Note: the PDK is modified. The flow below ran on IHP SG13G2 with a modified .lib file, in which the cells' delays, pin capacitances and power were randomly rescaled. The results are therefore not those of the original IHP SG13G2. The other PDK files (.lef, .gds, wire RC) are unchanged.

<file path="src/rtl/pulse_capture_if.sv">
// Result channel of pulse_capture: measured width plus qualifiers over valid/ready.
interface pulse_capture_if #(
    parameter int unsigned WIDTH_BITS = 16
) ();
    logic [WIDTH_BITS-1:0] width_data;
    logic                  width_sat;
    logic                  width_overrun;
    logic                  width_valid;
    logic                  width_ready;

    modport master (
        output width_data,
        output width_sat,
        output width_overrun,
        output width_valid,
        input  width_ready
    );

    modport slave (
        input  width_data,
        input  width_sat,
        input  width_overrun,
        input  width_valid,
        output width_ready
    );
endinterface

</file>
<file path="src/rtl/pulse_capture.sv">
// Synchronises an async pulse, rejects glitches, strobes and measures qualified pulses.
// Define PULSE_CAPTURE_MAXHOLD_EN to add the max_width tracker (max_clear / max_width ports).
module pulse_capture #(
    parameter int unsigned MIN_WIDTH  = 3,
    parameter int unsigned WIDTH_BITS = 16
) (
    input  logic                  clk,
    input  logic                  nReset,
    input  logic                  in_pulse,
    output logic                  out_strobe,
    output logic [7:0]            glitch_count,
`ifdef PULSE_CAPTURE_MAXHOLD_EN
    input  logic                  max_clear,
    output logic [WIDTH_BITS-1:0] max_width,
`endif
    pulse_capture_if.master       res
);
    localparam int unsigned       CNT_W   = WIDTH_BITS + 1;
    localparam logic [CNT_W-1:0]  MIN_CNT = CNT_W'(MIN_WIDTH);

    typedef enum logic [1:0] {IDLE, QUALIFY, HIGH} state_e;

    state_e                state_q, state_d;
    logic                  sync1_q, sync1_d;
    logic                  sync2_q, sync2_d;
    logic [1:0]            fill_q, fill_d;
    logic                  armed_q, armed_d;
    logic [WIDTH_BITS-1:0] cnt_q, cnt_d;
    logic                  sat_q, sat_d;
    logic [1:0]            stb_pipe_q, stb_pipe_d;
    logic                  out_strobe_q, out_strobe_d;
    logic [7:0]            glitch_q, glitch_d;
    logic                  pend_vld_q, pend_vld_d;
    logic [WIDTH_BITS-1:0] pend_data_q, pend_data_d;
    logic                  pend_sat_q, pend_sat_d;
    logic [WIDTH_BITS-1:0] res_data_q, res_data_d;
    logic                  res_sat_q, res_sat_d;
    logic                  res_ovr_q, res_ovr_d;
    logic                  res_vld_q, res_vld_d;
    logic                  in_s;
    logic                  xfer;
    logic [CNT_W-1:0]      cnt_inc;

    assign in_s = sync2_q;

    // Synchroniser, arming and pulse FSM
    always_comb begin
        sync1_d      = in_pulse;
        sync2_d      = sync1_q;
        fill_d       = {fill_q[0], 1'b1};
        // in_s is only trusted once both synchroniser flops hold real samples
        armed_d      = armed_q | (fill_q[1] & ~in_s);
        state_d      = state_q;
        cnt_d        = cnt_q;
        sat_d        = sat_q;
        glitch_d     = glitch_q;
        // strobe is delayed so it lands MIN_WIDTH+3 edges after the pin is first sampled high
        stb_pipe_d   = {stb_pipe_q[0], 1'b0};
        out_strobe_d = stb_pipe_q[1];
        pend_vld_d   = 1'b0;
        pend_data_d  = pend_data_q;
        pend_sat_d   = pend_sat_q;
        cnt_inc      = {1'b0, cnt_q} + CNT_W'(1);

        case (state_q)
            IDLE: begin
                if (armed_q && in_s) begin
                    state_d = QUALIFY;
                    cnt_d   = WIDTH_BITS'(1);
                end
            end
            QUALIFY: begin
                if (in_s) begin
                    cnt_d = cnt_inc[WIDTH_BITS-1:0];
                    if (cnt_inc == MIN_CNT) begin
                        state_d       = HIGH;
                        stb_pipe_d[0] = 1'b1;
                    end
                end else begin
                    state_d = IDLE;
                    cnt_d   = '0;
                    if (glitch_q != 8'hFF) begin
                        glitch_d = glitch_q + 8'd1;
                    end
                end
            end
            HIGH: begin
                if (in_s) begin
                    if (&cnt_q) begin
                        sat_d = 1'b1;
                    end else begin
                        cnt_d = cnt_inc[WIDTH_BITS-1:0];
                    end
                end else begin
                    state_d     = IDLE;
                    pend_vld_d  = 1'b1;
                    pend_data_d = cnt_q;
                    pend_sat_d  = sat_q;
                    cnt_d       = '0;
                    sat_d       = 1'b0;
                end
            end
            default: state_d = IDLE;
        endcase
    end

    // Result register and valid/ready handshake
    always_comb begin
        xfer       = res_vld_q & res.width_ready;
        res_data_d = res_data_q;
        res_sat_d  = res_sat_q;
        res_ovr_d  = res_ovr_q;
        res_vld_d  = res_vld_q;
        if (pend_vld_q) begin
            res_data_d = pend_data_q;
            res_sat_d  = pend_sat_q;
            res_vld_d  = 1'b1;
            res_ovr_d  = res_vld_q & ~xfer;
        end else if (xfer) begin
            res_vld_d  = 1'b0;
            res_ovr_d  = 1'b0;
        end
    end

    always_ff @(posedge clk or negedge nReset) begin
        if (!nReset) begin
            state_q      <= IDLE;
            sync1_q      <= 1'b0;
            sync2_q      <= 1'b0;
            fill_q       <= 2'b00;
            armed_q      <= 1'b0;
            cnt_q        <= '0;
            sat_q        <= 1'b0;
            stb_pipe_q   <= 2'b00;
            out_strobe_q <= 1'b0;
            glitch_q     <= 8'd0;
            pend_vld_q   <= 1'b0;
            pend_data_q  <= '0;
            pend_sat_q   <= 1'b0;
            res_data_q   <= '0;
            res_sat_q    <= 1'b0;
            res_ovr_q    <= 1'b0;
            res_vld_q    <= 1'b0;
        end else begin
            state_q      <= state_d;
            sync1_q      <= sync1_d;
            sync2_q      <= sync2_d;
            fill_q       <= fill_d;
            armed_q      <= armed_d;
            cnt_q        <= cnt_d;
            sat_q        <= sat_d;
            stb_pipe_q   <= stb_pipe_d;
            out_strobe_q <= out_strobe_d;
            glitch_q     <= glitch_d;
            pend_vld_q   <= pend_vld_d;
            pend_data_q  <= pend_data_d;
            pend_sat_q   <= pend_sat_d;
            res_data_q   <= res_data_d;
            res_sat_q    <= res_sat_d;
            res_ovr_q    <= res_ovr_d;
            res_vld_q    <= res_vld_d;
        end
    end

`ifdef PULSE_CAPTURE_MAXHOLD_EN
    logic [WIDTH_BITS-1:0] max_q, max_d;

    // Running maximum of loaded results; clear wins over a same-cycle load
    always_comb begin
        max_d = max_q;
        if (max_clear) begin
            max_d = '0;
        end else if (pend_vld_q && (pend_data_q > max_q)) begin
            max_d = pend_data_q;
        end
    end

    always_ff @(posedge clk or negedge nReset) begin
        if (!nReset) begin
            max_q <= '0;
        end else begin
            max_q <= max_d;
        end
    end

    assign max_width = max_q;
`endif

    assign out_strobe        = out_strobe_q;
    assign glitch_count      = glitch_q;
    assign res.width_data    = res_data_q;
    assign res.width_sat     = res_sat_q;
    assign res.width_overrun = res_ovr_q;
    assign res.width_valid   = res_vld_q;
endmodule

</file>
<file path="src/flat_wrapper.sv">
// flat-port wrapper written by rule: the top's interface ports become plain ports
module pulse_capture_flat 
#(
    parameter int unsigned MIN_WIDTH  = 3,
    parameter int unsigned WIDTH_BITS = 16
)
  (clk, nReset, in_pulse, out_strobe, glitch_count, res_width_data, res_width_sat, res_width_overrun, res_width_valid, res_width_ready);
  pulse_capture_if #(.WIDTH_BITS(WIDTH_BITS)) res_i ();
  input  logic clk;
  input  logic nReset;
  input  logic in_pulse;
  output logic out_strobe;
  output logic [7:0] glitch_count;
  output wire logic [$bits(res_i.width_data)-1:0] res_width_data;
  output wire logic [$bits(res_i.width_sat)-1:0] res_width_sat;
  output wire logic [$bits(res_i.width_overrun)-1:0] res_width_overrun;
  output wire logic [$bits(res_i.width_valid)-1:0] res_width_valid;
  input wire logic [$bits(res_i.width_ready)-1:0] res_width_ready;
  assign res_width_data = res_i.width_data;
  assign res_width_sat = res_i.width_sat;
  assign res_width_overrun = res_i.width_overrun;
  assign res_width_valid = res_i.width_valid;
  assign res_i.width_ready = res_width_ready;
  pulse_capture #(.MIN_WIDTH(MIN_WIDTH), .WIDTH_BITS(WIDTH_BITS)) u_core (.clk(clk), .nReset(nReset), .in_pulse(in_pulse), .out_strobe(out_strobe), .glitch_count(glitch_count), .res(res_i));
endmodule
</file>
<file path="config.mk">
export PLATFORM = ihp-sg13g2
export DESIGN_NAME = pulse_capture_flat
export DESIGN_NICKNAME = d
export VERILOG_FILES = /design/src/rtl/pulse_capture_if.sv /design/src/rtl/pulse_capture.sv /design/src/flat_wrapper.sv
export SDC_FILE = /design/constraint.sdc
export NUM_CORES = 1
export LEC_CHECK = 0
export BUFFER_PORTS_ARGS = -buffer_cell sg13g2_buf_4
export CORE_ASPECT_RATIO = 1.2
export CORE_MARGIN = 22
export CORE_UTILIZATION = 35
export DETAILED_ROUTE_END_ITERATION = 7
export LIB_FILES = /design/modified/sg13g2_stdcell_typ_1p20V_25C.lib
export SLEW_MARGIN = 30
export SYNTH_ARGS = -nofsm -noshare
export SYNTH_HDL_FRONTEND = slang
export SYNTH_SLANG_ARGS = --single-unit
</file>
<file path="constraint.sdc">
create_clock -name clk -period 2.8 [get_ports clk]
set_input_delay 0.28 -clock clk [delete_from_list [all_inputs] [get_ports clk]]
set_output_delay 0.28 -clock clk [all_outputs]
set_load 0.02 [all_outputs]
</file>
<file path="ihp-sg13g2_excerpts/config.mk">
# From ihp-sg13g2/config.mk (excerpt)
# The design's config.mk overrides what is set with ?=.
export DONT_USE_CELLS += \
sg13g2_lgcp_1 \
sg13g2_sighold \
sg13g2_slgcp_1 \
sg13g2_dfrbp_2
export CORE_MARGIN ?= 17.5
export PLACE_DENSITY ?= 0.65
export MIN_ROUTING_LAYER    ?= Metal2
export MAX_ROUTING_LAYER    ?= Metal5
</file>
<file path="ihp-sg13g2_excerpts/tech.lef">
# From ihp-sg13g2/lef/sg13g2_tech.lef (excerpt)
LAYER Metal2
  TYPE ROUTING ;
  DIRECTION VERTICAL ;
  PITCH 0.48 ;
  WIDTH 0.20 ;
END Metal2
LAYER Metal3
  TYPE ROUTING ;
  DIRECTION HORIZONTAL ;
  PITCH 0.42 ;
  WIDTH 0.20 ;
END Metal3
LAYER Metal4
  TYPE ROUTING ;
  DIRECTION VERTICAL ;
  PITCH 0.48 ;
  WIDTH 0.20 ;
END Metal4
LAYER Metal5
  TYPE ROUTING ;
  DIRECTION HORIZONTAL ;
  PITCH 0.42 ;
  WIDTH 0.20 ;
END Metal5
# From ihp-sg13g2/lef/sg13g2_stdcell.lef (excerpt)
SITE CoreSite
  CLASS CORE ;
  SIZE 0.48 BY 3.78 ;
END CoreSite
</file>
<file path="ihp-sg13g2_excerpts/setRC.tcl">
# From ihp-sg13g2/setRC.tcl (excerpt)
# Resistance in kohm and capacitance in pF, per um of wire. Final timing uses extracted values instead.
set_layer_rc -layer Metal2 -resistance 2.53519E-03 -capacitance 1.69121E-04
set_layer_rc -layer Metal3 -resistance 1.54329E-03 -capacitance 1.82832E-04
set_layer_rc -layer Metal4 -resistance 6.31424E-04 -capacitance 1.66454E-04
set_layer_rc -layer Metal5 -resistance 6.84051E-04 -capacitance 8.57431E-05
set_wire_rc -signal -resistance 2.07259E-03 -capacitance 1.73072E-04
set_wire_rc -clock -resistance 2.48603E-03 -capacitance 1.44812E-04
</file>
<file path="ihp-sg13g2_excerpts/modified/cells.lib">
/* modified .lib (not the original values) */
/* An excerpt, not the whole library; the values are the modified ones that the flow read. It holds,
   for a selection of cell families, the type with the most instances after synthesis (run 1). It
   also covers part of the worst setup path after synthesis (run 1). Delay tables are given for some
   arcs of that path, cut to the rows and columns near its slews and loads. Where several tables fit
   an arc's edges, the slowest sets its delay; tables that set no delay on this path are left out.
   The other tables are samples, cut to their first index points. Other cells, attributes and tables
   are omitted. */
/* /design/modified/sg13g2_stdcell_typ_1p20V_25C.lib (modified) */
library (sg13g2_stdcell_typ_1p20V_25C) {
  delay_model : table_lookup;
  capacitive_load_unit (1,pf);
  leakage_power_unit : "1pW";
  time_unit : "1ns";
  voltage_unit : "1V";
  nom_voltage : 1.2;
  power_lut_template (POWER_7x7ds1) {
    variable_1 : input_transition_time;
    variable_2 : total_output_net_capacitance;
  }
  lu_table_template (TIMING_DELAY_7x7ds1) {
    variable_1 : input_net_transition;
    variable_2 : total_output_net_capacitance;
  }
  power_lut_template (passive_POWER_7x1ds1) {
    variable_1 : input_transition_time;
  }
  cell (sg13g2_a21oi_1) {
    area : 9.072;
    cell_leakage_power : 133.938;
    pin (Y) {
      direction : "output";
      function : "!((A1*A2)+B1)";
      internal_power () {
        related_pin : "B1";
        rise_power (POWER_7x7ds1) {
          index_1 ("0.0186, 0.0966, 0.174");
          index_2 ("0.001, 0.0234, 0.039");
          values ( \
            "0.0035056, 0.00420504, 0.00414052", \
            "0.00341268, 0.00381602, 0.0038911", \
            "0.00365341, 0.00369635, 0.00378937" \
          );
        }
      }
    }
    pin (A1) {
      direction : "input";
      capacitance : 0.00235086;
      rise_capacitance : 0.00232902;
      fall_capacitance : 0.0023727;
    }
    pin (A2) {
      direction : "input";
      capacitance : 0.0023786;
      rise_capacitance : 0.00241474;
      fall_capacitance : 0.00234246;
    }
    pin (B1) {
      direction : "input";
      capacitance : 0.00224507;
      rise_capacitance : 0.00230006;
      fall_capacitance : 0.00219008;
    }
  }
  cell (sg13g2_a221oi_1) {
    area : 14.5152;
    pin (Y) {
      direction : "output";
      function : "!((A1*A2)+(B1*B2)+C1)";
      timing () {
        related_pin : "B1";
        timing_sense : negative_unate;
        timing_type : combinational;
        when : "(A1 * !A2 * B2 * !C1)";
        cell_rise (TIMING_DELAY_7x7ds1) {
          index_1 ("0.0966, 0.174");
          index_2 ("0.001, 0.0234");
          values ( \
            "0.233221, 0.622564", \
            "0.270429, 0.672161" \
          );
        }
      }
    }
    pin (A1) {
      direction : "input";
      capacitance : 0.00231391;
      rise_capacitance : 0.00229417;
      fall_capacitance : 0.00233364;
    }
    pin (A2) {
      direction : "input";
      capacitance : 0.00234193;
      rise_capacitance : 0.00237959;
      fall_capacitance : 0.00230427;
    }
    pin (B1) {
      direction : "input";
      capacitance : 0.00228113;
      rise_capacitance : 0.00227464;
      fall_capacitance : 0.00228762;
    }
    pin (B2) {
      direction : "input";
      capacitance : 0.00235606;
      rise_capacitance : 0.00240649;
      fall_capacitance : 0.00230563;
    }
    pin (C1) {
      direction : "input";
      capacitance : 0.0022276;
      rise_capacitance : 0.00228803;
      fall_capacitance : 0.00216718;
    }
  }
  cell (sg13g2_and2_1) {
    area : 9.072;
    cell_leakage_power : 151.371;
    pin (X) {
      direction : "output";
      function : "(A*B)";
      timing () {
        related_pin : "B";
        timing_sense : positive_unate;
        timing_type : combinational;
        cell_rise (TIMING_DELAY_7x7ds1) {
          index_1 ("0.3294, 0.6408");
          index_2 ("0.001, 0.0234");
          values ( \
            "0.185449, 0.274208", \
            "0.235823, 0.333943" \
          );
        }
      }
    }
    pin (A) {
      direction : "input";
      capacitance : 0.0020849;
      rise_capacitance : 0.00208638;
      fall_capacitance : 0.00208341;
    }
    pin (B) {
      direction : "input";
      capacitance : 0.00207962;
      rise_capacitance : 0.00212339;
      fall_capacitance : 0.00203585;
    }
  }
  cell (sg13g2_buf_1) {
    area : 7.2576;
    cell_leakage_power : 112.523;
    pin (X) {
      direction : "output";
      function : "A";
    }
    pin (A) {
      direction : "input";
      capacitance : 0.00199178;
      rise_capacitance : 0.0020176;
      fall_capacitance : 0.00196596;
    }
  }
  cell (sg13g2_buf_2) {
    area : 9.072;
    pin (X) {
      direction : "output";
      function : "A";
      timing () {
        related_pin : "A";
        timing_sense : positive_unate;
        timing_type : combinational;
        cell_rise (TIMING_DELAY_7x7ds1) {
          index_1 ("0.0186, 0.0966");
          index_2 ("0.001, 0.0468");
          values ( \
            "0.0913913, 0.205709", \
            "0.152419, 0.268498" \
          );
        }
      }
    }
    pin (A) {
      direction : "input";
      capacitance : 0.00230495;
      rise_capacitance : 0.00234344;
      fall_capacitance : 0.00226646;
    }
  }
  cell (sg13g2_dfrbpq_1) {
    area : 48.9888;
    cell_leakage_power : 944.455;
    pin (Q) {
      direction : "output";
      function : "IQ";
      timing () {
        related_pin : "CLK";
        timing_sense : non_unate;
        timing_type : rising_edge;
        cell_rise (TIMING_DELAY_7x7ds1) {
          index_1 ("0.0186, 0.0966");
          index_2 ("0.001, 0.0234, 0.039");
          values ( \
            "0.201642, 0.285807, 0.341685", \
            "0.250109, 0.335016, 0.391043" \
          );
        }
      }
    }
    pin (CLK) {
      direction : "input";
      capacitance : 0.00290816;
      rise_capacitance : 0.00311782;
      fall_capacitance : 0.00266357;
      internal_power () {
        rise_power (passive_POWER_7x1ds1) {
          index_1 ("0.0186, 0.0966");
          values ( \
            "0.0118201, 0.0114067" \
          );
        }
      }
    }
    pin (D) {
      direction : "input";
      capacitance : 0.0014906;
      rise_capacitance : 0.00148001;
      fall_capacitance : 0.00150121;
    }
    pin (RESET_B) {
      direction : "input";
      capacitance : 0.00534099;
      rise_capacitance : 0.00535142;
      fall_capacitance : 0.0053323;
    }
    ff (IQ,IQN) {
      clear : "RESET_B'";
      clocked_on : "CLK";
      next_state : "D";
    }
  }
  cell (sg13g2_inv_1) {
    area : 5.4432;
    cell_leakage_power : 61.7431;
    pin (Y) {
      direction : "output";
      function : "!(A)";
      timing () {
        related_pin : "A";
        timing_sense : negative_unate;
        timing_type : combinational;
        cell_rise (TIMING_DELAY_7x7ds1) {
          index_1 ("0.0186, 0.0966");
          index_2 ("0.001, 0.0234, 0.039");
          values ( \
            "0.0394842, 0.163002, 0.246023", \
            "0.0764801, 0.244568, 0.330897" \
          );
        }
      }
    }
    pin (A) {
      direction : "input";
      capacitance : 0.0026954;
      rise_capacitance : 0.00274405;
      fall_capacitance : 0.00264677;
    }
  }
  cell (sg13g2_mux2_1) {
    area : 18.144;
    cell_leakage_power : 246.339;
    pin (X) {
      direction : "output";
      function : "(!S*A0)+(S*A1)";
      timing () {
        related_pin : "A0";
        timing_sense : positive_unate;
        timing_type : combinational;
        cell_rise (TIMING_DELAY_7x7ds1) {
          index_1 ("0.0186, 0.0966, 0.174");
          index_2 ("0.001, 0.0234");
          values ( \
            "0.0832059, 0.157582", \
            "0.120608, 0.195335", \
            "0.14606, 0.221728" \
          );
        }
      }
      internal_power () {
        related_pin : "S";
        rise_power (POWER_7x7ds1) {
          index_1 ("0.0186, 0.0966, 0.174");
          index_2 ("0.001, 0.0234");
          values ( \
            "0.011346, 0.0118217", \
            "0.0112318, 0.0116834", \
            "0.0111928, 0.0115559" \
          );
        }
      }
    }
    pin (A0) {
      direction : "input";
      capacitance : 0.00291958;
      rise_capacitance : 0.00296416;
      fall_capacitance : 0.00287498;
    }
    pin (A1) {
      direction : "input";
      capacitance : 0.00302884;
      rise_capacitance : 0.00307325;
      fall_capacitance : 0.00298444;
    }
    pin (S) {
      direction : "input";
      capacitance : 0.00530283;
      rise_capacitance : 0.00535142;
      fall_capacitance : 0.00525423;
    }
  }
  cell (sg13g2_nand2_1) {
    area : 7.2576;
    cell_leakage_power : 69.0588;
    pin (Y) {
      direction : "output";
      function : "!(A*B)";
    }
    pin (A) {
      direction : "input";
      capacitance : 0.00227988;
      rise_capacitance : 0.00231284;
      fall_capacitance : 0.00224693;
    }
    pin (B) {
      direction : "input";
      capacitance : 0.00235271;
      rise_capacitance : 0.00244586;
      fall_capacitance : 0.00225956;
    }
  }
  cell (sg13g2_nand4_1) {
    area : 10.8864;
    pin (Y) {
      direction : "output";
      function : "!(A*B*C*D)";
      timing () {
        related_pin : "A";
        timing_sense : negative_unate;
        timing_type : combinational;
        cell_fall (TIMING_DELAY_7x7ds1) {
          index_1 ("0.0186, 0.0966");
          index_2 ("0.001, 0.0234");
          values ( \
            "0.077142, 0.318884", \
            "0.112433, 0.363826" \
          );
        }
      }
    }
    pin (A) {
      direction : "input";
      capacitance : 0.00226811;
      rise_capacitance : 0.00229295;
      fall_capacitance : 0.00224327;
    }
    pin (B) {
      direction : "input";
      capacitance : 0.00237817;
      rise_capacitance : 0.00245451;
      fall_capacitance : 0.00230182;
    }
    pin (C) {
      direction : "input";
      capacitance : 0.00239297;
      rise_capacitance : 0.00247935;
      fall_capacitance : 0.00230658;
    }
    pin (D) {
      direction : "input";
      capacitance : 0.00236948;
      rise_capacitance : 0.0024658;
      fall_capacitance : 0.00227316;
    }
  }
  cell (sg13g2_nor3_1) {
    area : 9.072;
    cell_leakage_power : 145.479;
    pin (Y) {
      direction : "output";
      function : "!(A+B+C)";
    }
    pin (A) {
      direction : "input";
      capacitance : 0.00322175;
      rise_capacitance : 0.00317804;
      fall_capacitance : 0.00326545;
    }
    pin (B) {
      direction : "input";
      capacitance : 0.00323382;
      rise_capacitance : 0.00322354;
      fall_capacitance : 0.00324411;
    }
    pin (C) {
      direction : "input";
      capacitance : 0.00310167;
      rise_capacitance : 0.00318451;
      fall_capacitance : 0.00301883;
    }
  }
  cell (sg13g2_nor4_2) {
    area : 21.7728;
    pin (Y) {
      direction : "output";
      function : "!(A+B+C+D)";
      timing () {
        related_pin : "B";
        timing_sense : negative_unate;
        timing_type : combinational;
        cell_rise (TIMING_DELAY_7x7ds1) {
          index_1 ("0.0966, 0.174, 0.3294");
          index_2 ("0.001, 0.0468");
          values ( \
            "0.226648, 0.701602", \
            "0.255048, 0.738124", \
            "0.29418, 0.80738" \
          );
        }
      }
    }
    pin (A) {
      direction : "input";
      capacitance : 0.006162;
      rise_capacitance : 0.00609081;
      fall_capacitance : 0.00623318;
    }
    pin (B) {
      direction : "input";
      capacitance : 0.00611736;
      rise_capacitance : 0.0060988;
      fall_capacitance : 0.00613592;
    }
    pin (C) {
      direction : "input";
      capacitance : 0.0060691;
      rise_capacitance : 0.00609916;
      fall_capacitance : 0.00603905;
    }
    pin (D) {
      direction : "input";
      capacitance : 0.00592135;
      rise_capacitance : 0.00611899;
      fall_capacitance : 0.00572371;
    }
  }
  cell (sg13g2_o21ai_1) {
    area : 9.072;
    cell_leakage_power : 173.497;
    pin (Y) {
      direction : "output";
      function : "!((A1+A2)*B1)";
      timing () {
        related_pin : "A1";
        timing_sense : negative_unate;
        timing_type : combinational;
        cell_rise (TIMING_DELAY_7x7ds1) {
          index_1 ("0.0186, 0.0966, 0.174");
          index_2 ("0.001, 0.0234, 0.039");
          values ( \
            "0.12633, 0.422655, 0.62556", \
            "0.180208, 0.4839, 0.68734", \
            "0.215241, 0.536316, 0.7405" \
          );
        }
      }
    }
    pin (A1) {
      direction : "input";
      capacitance : 0.00286582;
      rise_capacitance : 0.00294455;
      fall_capacitance : 0.00278708;
    }
    pin (A2) {
      direction : "input";
      capacitance : 0.00283951;
      rise_capacitance : 0.00299841;
      fall_capacitance : 0.00268061;
    }
    pin (B1) {
      direction : "input";
      capacitance : 0.00272819;
      rise_capacitance : 0.00280468;
      fall_capacitance : 0.00265169;
    }
  }
  cell (sg13g2_or4_1) {
    area : 14.5152;
    cell_leakage_power : 183.681;
    pin (X) {
      direction : "output";
      function : "(A+B+C+D)";
      timing () {
        related_pin : "A";
        timing_sense : positive_unate;
        timing_type : combinational;
        cell_rise (TIMING_DELAY_7x7ds1) {
          index_1 ("0.0186, 0.0966");
          index_2 ("0.001, 0.0234");
          values ( \
            "0.110782, 0.224993", \
            "0.181433, 0.295394" \
          );
        }
      }
    }
    pin (A) {
      direction : "input";
      capacitance : 0.00212204;
      rise_capacitance : 0.00213284;
      fall_capacitance : 0.00211124;
    }
    pin (B) {
      direction : "input";
      capacitance : 0.00204766;
      rise_capacitance : 0.00207645;
      fall_capacitance : 0.00201889;
    }
    pin (C) {
      direction : "input";
      capacitance : 0.0020208;
      rise_capacitance : 0.0020626;
      fall_capacitance : 0.001979;
    }
    pin (D) {
      direction : "input";
      capacitance : 0.00195348;
      rise_capacitance : 0.00203899;
      fall_capacitance : 0.00186797;
    }
  }
  cell (sg13g2_tiehi) {
    area : 7.2576;
    cell_leakage_power : 56.9048;
    pin (L_HI) {
      direction : "output";
      function : "1";
    }
  }
  cell (sg13g2_xnor2_1) {
    area : 14.5152;
    cell_leakage_power : 303.837;
    pin (Y) {
      direction : "output";
      function : "!(A^B)";
      timing () {
        related_pin : "A";
        timing_sense : non_unate;
        timing_type : combinational;
        cell_rise (TIMING_DELAY_7x7ds1) {
          index_1 ("0.0186, 0.0966");
          index_2 ("0.001, 0.0234, 0.039");
          values ( \
            "0.069083, 0.236747, 0.350961", \
            "0.104061, 0.2776, 0.392276" \
          );
        }
      }
    }
    pin (A) {
      direction : "input";
      capacitance : 0.00607153;
      rise_capacitance : 0.00610738;
      fall_capacitance : 0.00603569;
    }
    pin (B) {
      direction : "input";
      capacitance : 0.00549537;
      rise_capacitance : 0.00551838;
      fall_capacitance : 0.00547237;
    }
  }
}
</file>
The following results are with the modified .lib, not the original.
==> Word level (Yosys, flattened, before mapping) <==
Index checks and enable logic that the tools add are counted.
{ "classes": {"eq_ne": 9, "reduce_logical": 10, "bitwise_logic": 6, "add_sub_neg": 2, "mux": 20} }
{ "op_table": {"columns": ["op", "count"], "rows": [
  ["2-to-1 mux 16 bit", 4],
  ["case mux 16 bit (3 select lines)", 1],
  ["adder 16 x 1 -> 17 bit, second input constant", 1],
  ["equality test 17 x 2 -> 1 bit, second input constant", 1],
  ["AND reduction 16 bit", 1],
  ["2-to-1 mux 1 bit", 10],
  ["AND reduction 3 bit", 3],
  ["adder 8 x 1 -> 8 bit, second input constant", 1],
  ["2-to-1 mux 2 bit", 4],
  ["inequality test 8 bit, second input constant", 1],
  ["inequality test 3 bit, second input constant", 2],
  ["case mux 2 bit (3 select lines)", 1],
  ["inequality test 2 bit, second input constant", 2],
  ["AND reduction 2 bit", 2],
  ["AND 1 bit", 3],
  ["nonzero test 3 bit", 1],
  ["equality test 2 x 1 -> 1 bit, second input constant", 1],
  ["equality test 2 bit, second input constant", 1],
  ["logical NOT 2 bit", 1],
  ["inequality test 2 x 1 -> 1 bit, second input constant", 1],
  ["NOT 1 bit", 2],
  ["nonzero test 2 bit", 1],
  ["logical AND 1 bit", 1],
  ["OR 1 bit", 1]
]} }
{ "totals": {"word_cells": 64, "regBits": 72, "inputBits": 4, "out_inout_bits": 28} }

==> Depth between registers and ports, before layout <==
Gate-level depths: netlist (run 1).
{ "logic_depth": {"ltp_word": 5, "depth_mapped": 7, "depth_no_buf": 5} }

==> Worst setup path before layout (run 1) <==
No wires, ideal clock.
{ "synth_path": {"kind": "register -> register", "from": "reg u_core.cnt_q[0]", "to": "reg u_core.cnt_q[0]", "arrival_ps": 1782, "t_required_ps": 2585, "setup_ps": 215, "n_path_buf": 2, "path_slack_ps": 803, "period_less_slack_ps": 1997, "path_stages_with_launch": 8, "cell_sequence": "dfrbpq_1 buf_8 nand4_1 nor4_2 and2_1 buf_2 nand4_1 a221oi_1"} }
{ "synth_between": {"elab_chain_len": 4, "word_cells_on_any_way": 8, "cone_classes": "1 x add/sub; 1 x eq/ne; 4 x mux; 2 x reduce/logical"} }
{ "synth_rtl": {"columns": ["element", "line", "text"], "rows": [
  ["start: declaration", "pulse_capture.sv:28", "logic [WIDTH_BITS-1:0] cnt_q, cnt_d;"],
  ["start signal: assignment", "pulse_capture.sv:150", "cnt_q <= cnt_d;"],
  ["adder 16 x 1 -> 17 bit", "pulse_capture.sv:63", "cnt_inc = {1'b0, cnt_q} + CNT_W'(1);"],
  ["2-to-1 mux 16 bit", "pulse_capture.sv:89", "if (&cnt_q) begin"],
  ["2-to-1 mux 16 bit", "pulse_capture.sv:88", "if (in_s) begin"],
  ["case mux 16 bit (3 select lines)", "pulse_capture.sv:65", "case (state_q)"]
]} }
Several ways; a longest one is shown, not always the timed one. The select of a mux whose other input is x is not followed.
A chain may end at the register's enable or synchronous reset.

==> Worst setup path in the final report (run 1) <==
{ "layout_path": {"from": "reg u_core.state_q[1]", "to": "reg u_core.cnt_q[9]"} }
{ "layout_between": {"elab_chain_len": 3, "word_cells_on_any_way": 8, "cone_classes": "4 x eq/ne; 1 x mux; 3 x reduce/logical"} }
{ "layout_rtl": {"columns": ["element", "line", "text"], "rows": [
  ["start: declaration", "pulse_capture.sv:23", "state_e state_q, state_d;"],
  ["start signal: assignment", "pulse_capture.sv:145", "state_q <= state_d;"],
  ["equality test 2 bit, or another cell as far along", "pulse_capture.sv:65", null],
  ["inequality test 3 bit (no source line), or another cell as far along", null, null],
  ["AND reduction 3 bit (no source line)", null, null]
]} }
Several ways; a longest one is shown, not always the timed one.

==> Cells and area after synthesis (run 1), for the excerpt's cell types <==
{ "synth_cell_usage": {"columns": ["lib_cell", "count", "total_area_um2"], "rows": [
  ["dfrbpq_1", 72, 3527.2],
  ["mux2_1", 36, 653.2],
  ["a21oi_1", 21, 190.5],
  ["o21ai_1", 15, 136.1],
  ["buf_1", 12, 87.1],
  ["nand2_1", 12, 87.1],
  ["inv_1", 12, 65.3],
  ["nand4_1", 9, 98.0],
  ["nor3_1", 9, 81.6],
  ["xnor2_1", 4, 58.1],
  ["or4_1", 3, 43.5],
  ["and2_1", 3, 27.2],
  ["nor4_2", 1, 21.8],
  ["a221oi_1", 1, 14.5],
  ["buf_2", 1, 9.1],
  ["tiehi", 1, 7.3],
  ["other types (16)", 66, 702.1],
  ["total", 278, 5809.6]
]} }

==> Cell delays on the worst setup path before layout (run 1) <==
No wires, ideal clock.
{ "synth_path_start": {"kind": "register -> register", "launch_clock_arrival_ns": 0.0000} }
{ "synth_arcs": {"columns": ["lib_cell", "arc", "edge_in_out", "input_slew_ns", "fanout", "output_load_pF", "arc_delay_ns", "t_out_ns"], "rows": [
  ["dfrbpq_1", "CLK -> Q", "rise -> rise", 0.0000, 1, 0.0077, 0.2151, 0.2151],
  ["buf_8", "A -> X", "rise -> rise", 0.0551, 9, 0.0221, 0.1335, 0.3486],
  ["nand4_1", "A -> Y", "rise -> fall", 0.0427, 5, 0.0165, 0.2570, 0.6056],
  ["nor4_2", "B -> Y", "fall -> rise", 0.2915, 5, 0.0150, 0.4390, 1.0446],
  ["and2_1", "B -> X", "rise -> rise", 0.3530, 1, 0.0023, 0.1946, 1.2392],
  ["buf_2", "A -> X", "rise -> rise", 0.0402, 6, 0.0145, 0.1420, 1.3812],
  ["nand4_1", "D -> Y", "rise -> fall", 0.0683, 1, 0.0023, 0.1482, 1.5294],
  ["a221oi_1", "B1 -> Y", "fall -> rise", 0.1202, 1, 0.0015, 0.2530, 1.7824]
]} }
{ "synth_path_end": {"arrival_ns": 1.7824, "t_required_ns": 2.5852, "path_slack_ns": 0.8028} }

The following results are with the modified .lib, not the original.
==> results of run 1 <==
cells in the final DEF, fill, tap and decap left out, drive strengths merged, types with 2 or more instances in the layout:
| master | n |
|---|---|
| nand2 | 12 |
| buf | 86 |
| o21ai | 15 |
| nor2b | 6 |
| or2 | 3 |
| inv | 12 |
| nand4 | 9 |
| or4 | 3 |
| xnor2 | 4 |
| xor2 | 4 |
| nor4 | 5 |
| a22oi | 3 |
| a21oi | 21 |
| nor3 | 10 |
| mux2 | 36 |
| and4 | 2 |
| nand3 | 10 |
| nor2 | 10 |
| nand2b | 8 |
| and2 | 3 |
| dfrbpq | 72 |
| a21o | 11 |
cell type report:
type	instances	area [um^2]	area share, %
Inverter	12	65.3	0.902
Clock buffer	25	865	12.0
Sequential cell	72	3530	48.7
Multi-Input combinational cell	179	2090	28.9
Tie cell	1	7.26	0.100
Timing Repair Buffer	62	684	9.45
sequential cells by signal, indices dropped and copies added, names as in the netlist:
register,flops
u_core.fill_q,2
u_core.res.width_overrun,1
u_core.state_q,2
u_core.sat_q,1
u_core.glitch_count,8
u_core.in_s,1
u_core.armed_q,1
u_core.stb_pipe_q,2
u_core.pend_vld_q,1
u_core.res.width_sat,1
u_core.res.width_valid,1
u_core.pend_data_q,16
u_core.res.width_data,16
u_core.out_strobe,1
u_core.sync1_q,1
u_core.cnt_q,16
u_core.pend_sat_q,1
critical path: stages (launching register included):
cell and delay [ns]:
dfrbpq_1 0.32, buf_1 0.22, nor2b_1 0.13, o21ai_1 0.58, buf_1 0.47, buf_1 0.23, a21oi_1 0.09, nand2_1 0.11
nand3_1 0.11
power breakdown:
| part | switching, W | internal (W) |
|---|---|---|
| sequential | 0.0000394 | 0.00157 |
| combinational | 0.0000988 | 0.000156 |
| clock | 0.000333 | 0.00155 |
| total | 0.000471 | 0.00328 |
per-layer routing:
metal / GRT usage [%] / share of wire, %
Metal4: 0.0775 / 2.8
Metal2: 11.8 / 54
Metal3: 6.74 / 43
Metal5: 0 / 0
worst paths after layout:
kind	slack, ns	end	cells after the start	from
worst max-delay path	0.35	u_core.cnt_q[9]	8	u_core.state_q[1]
worst min-delay path	0.06	u_core.res.width_overrun	2	res_width_ready
worst max register to register	0.35	u_core.cnt_q[9]	8	u_core.state_q[1]
worst min register to register	0.26	u_core.in_s	0	u_core.sync1_q
max in group asynchronous	1.73	u_core.pend_data_q[11]	3	nReset
min in group asynchronous	0.08	u_core.glitch_count[2]	1	nReset
through the flow:
step	cell area, um^2	instances
2_1_floorplan	5810	278
3_3_place_gp	6360	325
3_5_place_dp	6360	325
4_1_cts	7240	351
5_1_grt	7240	351
6_report	7240	351
logic make-up (layout without fill, tap and decap cells):
group,Yosys count,count (layout),synth area share (%)
buf+inv,26,99,3.19
mux,36,36,11.2
simple gates,84,84,13.9
compound gates,51,51,8.84
other cells,1,1,0.125
xor+xnor,8,8,2.00
flops,72,72,60.7
==> results.py, run 1 <==
metrics = {
    "setup_path": {
        "critPathMaxFanout": 8,
        "start_kind": "register",
        "crit_type": "register to register",
        "arrival_ns": 2.76,
        "cp.required_ns": 3.11,
        "end_kind": "register",
    },
    "clocking": {
        "cts_setup_buffers": 0,
        "ctsRootBufferMaster": "buf_8",
        "tritoncts": "done",
        "clock_sinks": 72,
        "holdBufCountCts": 1,
        "path_clk_slew_ns": 0.05,
        "cts-buffers-inserted": 17,
        "htreeDepth": 4,
        "cts_resized": 0,
        "clk_latency_ns": 0.49,
        "ctsLongestPathBuffers": 2,
    },
    "timing": {
        "worst_slew_pin_slew_ns": 0.728,
        "finalCriticalPeriod_ns": 2.45,
        "hold_viol_final": 0,
        "holdWs_ns": 0.0611,
        "finalCritPeriodShare_pct": 87.4,
        "clock.fmax_mhz": 408,
        "final.setup.tns_ns": 0,
        "maxSlewHeadroom_pct": 71.0,
        "fin_skew_ns": 0.0115,
        "rsz0062_at_grt": "false",
        "slew_viol_final": 0,
        "setup_ws_ns": 0.352,
        "setup_viol_count_final": 0,
        "drv_fanout": 1,
    },
    "min_path": {
        "hp-class": "input pin to register",
    },
    "final_layout": {
        "nets": 349,
        "fin_util_pct": 44.2,
        "drive_gt1_share_pct": 16.8,
        "antenna_cells": 0,
        "nFillCells": 937,
        "area_delta_synth_final_pct": 24.6,
    },
    "synth": {
        "ys_top_cells_by_area": "dfrbpq_1 (61%), mux2_1 (11%), a21oi_1 (3.3%)",
        "syn_area_um2": 5810,
        "synth_cell_types": 32,
        "synth_top_cell_area_share_pct": 60.7,
        "mappedNetlistNets": 282,
        "yosysTopAreaCell": "dfrbpq_1",
        "yosys_register_bits": 72,
        "yosysWarnings": 1,
        "synthTopCellsByCount": "dfrbpq_1 (72), mux2_1 (36), a21oi_1 (21)",
        "synth.most_common_cell": "dfrbpq_1",
        "syn-mean-instance-area_um2": 20.9,
        "ys.flop_type": "dfrbpq_1",
        "netlist_instances": 278,
        "yosysSeqAreaShare_pct": 60.7,
    },
    "drt": {
        "num_vias": 2226,
        "postRouteAntennaNets": 0,
        "drc": 0,
        "avgViaCountPerCell": 6.34,
        "wl_metal2_um": 4920,
        "first_pass_iters": 6,
        "route.detailed.wl_per_inst_um": 26.0,
        "routed_wl_um": 9130,
        "drt_iter0_drc": 82,
        "wl_metal4_um": 254,
        "wl_metal3_um": 3960,
    },
    "place": {
        "place_ws_ns": 0.369,
        "place_hpwl_um": 6660,
        "place_congestion": 0.506,
        "io_buffers": 31,
    },
    "global_routing": {
        "grt-ovfl-total": 0,
        "track_usage_pct": 4.49,
        "grt_max_degree": 17,
        "grt_pass1_vias": 2350,
        "antenna_found_initial": 0,
        "grt_pass1_wl_um": 14800,
    },
    "run": {
        "timing.max_cap.violations": 0,
    },
    "pwr": {
        "p_leak_nw": 651,
        "irDropWorstVdd_v": 0.00811,
        "power_density_nw_per_um2": 519,
        "finalPower_w": 0.00376,
    },
    "floorplanning": {
        "die_x_um": 162,
        "fp-row-count": 37,
        "num_tap_cells": 0,
        "io_pins": 32,
        "core_um2": 16400,
        "die_h_um": 185,
        "die-area_um2": 29900,
        "initial_core_util_pct": 35.5,
    },
    "status": {
        "violations": "fanout limit",
        "status": "finished, violations left",
    },
}
Note: power is estimated with default switching activity, not from simulation.
==> run 2: changes to the inputs <==
--- a/config.mk
+++ b/config.mk
@@ -8,9 +8,10 @@
 export BUFFER_PORTS_ARGS = -buffer_cell sg13g2_buf_4
 export CORE_ASPECT_RATIO = 1.2
 export CORE_MARGIN = 22
-export CORE_UTILIZATION = 35
+export CORE_UTILIZATION = 45
 export DETAILED_ROUTE_END_ITERATION = 7
 export LIB_FILES = /design/modified/sg13g2_stdcell_typ_1p20V_25C.lib
+export PLACE_DENSITY = 0.65
 export SLEW_MARGIN = 30
 export SYNTH_ARGS = -nofsm -noshare
 export SYNTH_HDL_FRONTEND = slang
The following results are with the modified .lib, not the original.
==> run 2 against run 1 <==
  * The run still ends with fanout limit unresolved
  * Clock power decreased by 40%
  * Setup slack improved by 0.012 ns
  * Fmax increased by 0.49%
  * Total power decreased by 20%
  * Die area decreased by 17%
  * Count of clock-buffer cells in the layout unchanged
  * Cell count increased by 0.85%
  * Sequential share of layout area increased by 2.0 points
  * Worst hold slack improved by 0.20 ns
  * Register-to-register slack about the same
  * Critical endpoint is now u_core.cnt_q[12]
  * Highest routed layer unchanged
==> results.py, run 2 (same netlist as run 1, synthesis figures left out) <==
metrics = {
    "clocking": {
        "ctsRootBufferMaster": "buf_4",
        "cts-buffers-inserted": 17,
        "clock_sinks": 72,
        "htreeDepth": 4,
        "tritoncts": "done",
        "path_clk_slew_ns": 0.06,
        "cts_setup_buffers": 0,
        "ctsLongestPathBuffers": 2,
        "clk_latency_ns": 0.55,
    },
    "floorplanning": {
        "die-area_um2": 24900,
        "die_h_um": 168,
        "io_pins": 32,
        "core_um2": 12500,
        "fp-row-count": 32,
        "die_x_um": 148,
        "initial_core_util_pct": 46.5,
        "num_tap_cells": 0,
    },
    "place": {
        "place_hpwl_um": 6730,
        "io_buffers": 31,
        "place_congestion": 0.474,
    },
    "status": {
        "status": "finished, violations left",
        "violations": "fanout limit",
    },
    "setup_path": {
        "arrival_ns": 2.78,
        "crit_type": "register to register",
        "cp.required_ns": 3.15,
        "start_kind": "register",
        "critPathMaxFanout": 8,
        "end_kind": "register",
    },
    "drt": {
        "wl_metal2_um": 5010,
        "num_vias": 2195,
        "postRouteAntennaNets": 0,
        "route.detailed.wl_per_inst_um": 25.1,
        "wl_metal3_um": 3640,
        "avgViaCountPerCell": 6.20,
        "drt_iter0_drc": 108,
        "drc": 0,
        "wl_metal4_um": 250,
        "routed_wl_um": 8900,
        "first_pass_iters": 4,
    },
    "final_layout": {
        "area_delta_synth_final_pct": 19.6,
        "layout_common_cells": "dfrbpq_1 (72), buf_4 (40), mux2_1 (36)",
        "antenna_cells": 0,
        "drive_gt1_share_pct": 17.8,
        "nFillCells": 657,
        "nets": 352,
        "mostFrequentLayoutCell": "dfrbpq_1",
    },
    "global_routing": {
        "track_usage_pct": 5.27,
        "use_metal2_pct": 14.2,
        "grt_pass1_wl_um": 14300,
        "grt.busiest_layer": "Metal2",
        "antenna_found_initial": 0,
        "grt_use_metal4_pct": 0,
        "grt-ovfl-total": 0,
        "grt_max_degree": 17,
        "grt_pass1_vias": 2281,
        "use_metal3_pct": 7.65,
    },
    "timing": {
        "hold_viol_final": 0,
        "maxSlewHeadroom_pct": 71.0,
        "rsz0062_at_grt": "false",
        "finalCritPeriodShare_pct": 87.0,
        "worst_slew_pin_slew_ns": 0.728,
        "clock.fmax_mhz": 410,
        "slew_viol_final": 0,
        "drv_fanout": 1,
        "final.setup.tns_ns": 0,
        "fin_skew_ns": 0.00497,
        "finalCriticalPeriod_ns": 2.44,
        "setup_viol_count_final": 0,
    },
    "pwr": {
        "p_leak_nw": 417,
        "power_density_nw_per_um2": 432,
        "finalPower_w": 0.00300,
        "irDropWorstVdd_v": 0.00407,
    },
    "run": {
        "timing.max_cap.violations": 0,
    },
    "min_path": {
        "hp-class": "register to register",
    },
}
run 2: changes by cell type in the layout (fill, tap and decap cells not counted):
cell	previous run	this run
dlygate4sd3_1	1	2
buf_16	16	0
buf_1	30	28
buf_4	39	40
buf_2	0	2
buf_8	1	18
run 2: final cells by class:
type                            count  area (um^2)  area share (%)
Clock buffer                       25          508            7.31
Inverter                           12         65.3           0.940
Multi-Input combinational cell    179         2090            30.1
Sequential cell                    72         3530            50.8
Tie cell                            1         7.26           0.104
Timing Repair Buffer               65          751            10.8
run 2: worst paths after layout:
| kind | start | endpoint | slack (ns) | depth (start not counted) |
|---|---|---|---|---|
| setup / recovery | u_core.state_q[0] | u_core.cnt_q[12] | 0.36 | 7 |
| hold / removal | u_core.fill_q[0] | u_core.fill_q[1] | 0.27 | 0 |
| setup reg to reg | u_core.state_q[0] | u_core.cnt_q[12] | 0.36 | 7 |
| hold reg to reg | u_core.fill_q[0] | u_core.fill_q[1] | 0.27 | 0 |
| max in group asynchronous | nReset | u_core.pend_data_q[0] | 1.86 | 3 |
| min in group asynchronous | nReset | u_core.cnt_q[9] | 0.29 | 2 |
run 2: metrics by stage:
step                      setup WS (ns)  hold WS (ns)  cells  cell area, um^2  util, %
after detailed placement          0.424         0.246    327             6410     51.3
after global placement            0.400         0.241    327             6410     51.3
after CTS                         0.395         0.268    354             6950     55.7
after floorplan                   0.803         0.239    278             5810        -
after global routing              0.141         0.253    354             6950     55.7
final                             0.364         0.266    354             6950     55.7
run 2: critical path, cell delays in order, from the launching register on:
cell	delay (ns)
dfrbpq_1	0.30
buf_1	0.20
nor2b_1	0.24
o21ai_1	0.51
buf_2	0.36
nor4_1	0.33
a21oi_1	0.17
o21ai_1	0.13
run 2: what timing repair did:
| action | in CTS | in global routing |
|---|---|---|
| setup endpoints to repair | 0 | 0 |
| hold endpoints to repair | 2 | 0 |
| hold buffers | 2 | 0 |
| gates resized for setup | 0 | 0 |
run 2: layer usage:
layer   vias to the layer above  share of wire (%)
Metal5                        -                  0
Metal4                        0                2.8
Metal3                       44                 41
Metal2                      955                 56
Metal1                     1196                  -
run 2: power breakdown:
group          switching, W  total, W  internal [W]
Combinational      0.000101  0.000261      0.000161
Sequential        0.0000391   0.00161       0.00157
Clock              0.000266   0.00113      0.000866
Total              0.000406   0.00300       0.00260
==> run 3: changes to the inputs <==
==> constraint.sdc (replaced) <==
create_clock -name clk -period 3 [get_ports clk]
set_input_delay 0.3 -clock clk [delete_from_list [all_inputs] [get_ports clk]]
set_output_delay 0.3 -clock clk [all_outputs]
set_load 0.02 [all_outputs]
The following results are with the modified .lib, not the original.
==> run 3 against run 2 <==
  * The flow still finishes with violations (fanout limit)
  * Count of clock-buffer cells in the layout unchanged
  * Fmax down 2.5%
  * Register-to-register slack better by 0.14 ns
  * Sequential power down 7%
  * Global-route usage down 0.081 points
  * First-iteration DRC count down 28%
  * Setup slack better by 0.14 ns
  * Clock power down 6%
  * Combinational power down 7%
  * Clock skew about the same
  * Sequential share of layout area up 0.080 points
  * Largest cell class unchanged
==> results.py, run 3 (same netlist as run 1, synthesis figures left out) <==
metrics = {
    "timing": {
        "worst_slew_pin_slew_ns": 0.791,
        "hold_viol_final": 0,
        "final.setup.tns_ns": 0,
        "finalCriticalPeriod_ns": 2.50,
        "finalCritPeriodShare_pct": 83.3,
        "slew_viol_final": 0,
        "drv_fanout": 1,
        "maxSlewHeadroom_pct": 68.5,
        "holdWs_ns": 0.260,
        "rsz0062_at_grt": "false",
        "setup_viol_count_final": 0,
        "setup_ws_ns": 0.502,
        "clock.fmax_mhz": 400,
        "fin_skew_ns": 0.00506,
    },
    "floorplanning": {
        "core_um2": 12500,
        "fp-row-count": 32,
        "num_tap_cells": 0,
        "die-area_um2": 24900,
        "initial_core_util_pct": 46.5,
        "io_pins": 32,
        "die_x_um": 148,
        "die_h_um": 168,
    },
    "setup_path": {
        "cp_top_family": "buffers and inverters",
        "slowest_delay_ns": 0.65,
        "start_kind": "register",
        "end_kind": "register",
        "crit_type": "register to register",
        "cpMaxStageDelayCell": "o21ai_1",
        "arrival_ns": 2.89,
        "cp_common_cell": "buf_1",
        "path_buf_inv": 3,
        "path_cells": "buf_1 > nor2b_1 > o21ai_1 > buf_1 > buf_1 > a21oi_1 > nand2_1 > nand3_1",
        "cp.required_ns": 3.39,
        "critPathMaxFanout": 8,
    },
    "clocking": {
        "clock_sinks": 72,
        "cts_resized": 0,
        "cts-buffers-inserted": 17,
        "clk_latency_ns": 0.56,
        "htreeDepth": 4,
        "holdBufCountCts": 2,
        "tritoncts": "done",
        "path_clk_slew_ns": 0.06,
        "ctsRootBufferMaster": "buf_4",
        "ctsLongestPathBuffers": 2,
        "cts_setup_buffers": 0,
    },
    "global_routing": {
        "grt_pass1_wl_um": 14200,
        "grt_max_degree": 17,
        "grt_pass1_vias": 2245,
        "antenna_found_initial": 0,
        "grt-ovfl-total": 0,
        "track_usage_pct": 5.19,
    },
    "pwr": {
        "power_density_nw_per_um2": 405,
        "irDropWorstVdd_v": 0.00330,
        "p_leak_nw": 420,
    },
    "drt": {
        "route.detailed.wl_per_inst_um": 24.9,
        "first_pass_iters": 4,
        "num_vias": 2205,
        "avgViaCountPerCell": 6.25,
        "postRouteAntennaNets": 0,
        "wl_metal4_um": 336,
        "wl_metal2_um": 4760,
        "drc": 0,
        "routed_wl_um": 8780,
        "drt_iter0_drc": 78,
        "wl_metal3_um": 3660,
    },
    "status": {
        "status": "finished, violations left",
        "violations": "fanout limit",
    },
    "min_path": {
        "hp-class": "register to register",
    },
    "final_layout": {
        "final_area_um2": 6940,
        "drive_gt1_share_pct": 17.3,
        "area_delta_synth_final_pct": 19.4,
        "fin_util_pct": 55.6,
        "mostFrequentLayoutCell": "dfrbpq_1",
        "nFillCells": 650,
        "layout_common_cells": "dfrbpq_1 (72), buf_4 (40), mux2_1 (36)",
        "antenna_cells": 0,
        "nets": 351,
    },
    "place": {
        "io_buffers": 31,
        "place_hpwl_um": 6510,
        "place_ws_ns": 0.498,
        "place_congestion": 0.477,
        "dpl_cell_area_um2": 6400,
    },
    "run": {
        "timing.max_cap.violations": 0,
    },
}
[run 3: changes by cell type in the layout (fill, tap and decap cells not counted)]
| cell | previous run | this run |
|---|---|---|
| buf_1 | 28 | 29 |
| buf_2 | 2 | 0 |
[run 3: worst paths after layout]
path                       cells after the start              start  slack [ns]           endpoint
max in group asynchronous                      3             nReset        2.10  u_core.out_strobe
max                                            8  u_core.state_q[0]        0.50    u_core.cnt_q[9]
min reg2reg                                    0     u_core.sync1_q        0.26        u_core.in_s
min                                            0     u_core.sync1_q        0.26        u_core.in_s
min in group asynchronous                      2             nReset        0.35  u_core.state_q[0]
max reg2reg                                    8  u_core.state_q[0]        0.50    u_core.cnt_q[9]
[run 3: stage by stage]
stage | instances | power [W]
global placement | 326 | 0.00177
CTS | 353 | 0.00284
global route | 353 | 0.00289
floorplan | 278 | 0.00166
detailed placement | 326 | 0.00177
finish | 353 | 0.00281
[run 3: layout make-up]
| type | count | area, um^2 | share of cell area (%) |
|---|---|---|---|
| sequential | 72 | 3530 | 50.8 |
| tie | 1 | 7.26 | 0.105 |
| timing repair buffer | 64 | 740 | 10.7 |
| clock buffer | 25 | 508 | 7.32 |
| inverter | 12 | 65.3 | 0.941 |
| multi-input combinational | 179 | 2090 | 30.1 |
[run 3: report_power, final]
group | internal (W) | switching, W | total, W
Sequential | 0.00147 | 0.0000359 | 0.00150
Clock | 0.000809 | 0.000256 | 0.00106
Combinational | 0.000149 | 0.0000939 | 0.000243
Total | 0.00242 | 0.000385 | 0.00281
[run 3: layer usage]
layer   vias up  track usage [%]  share of wire [%]
Metal2      968             13.3                 54
Metal5        -                0               0.19
Metal4        2                0                3.8
Metal3       47             8.04                 42
Metal1     1188                -                  -
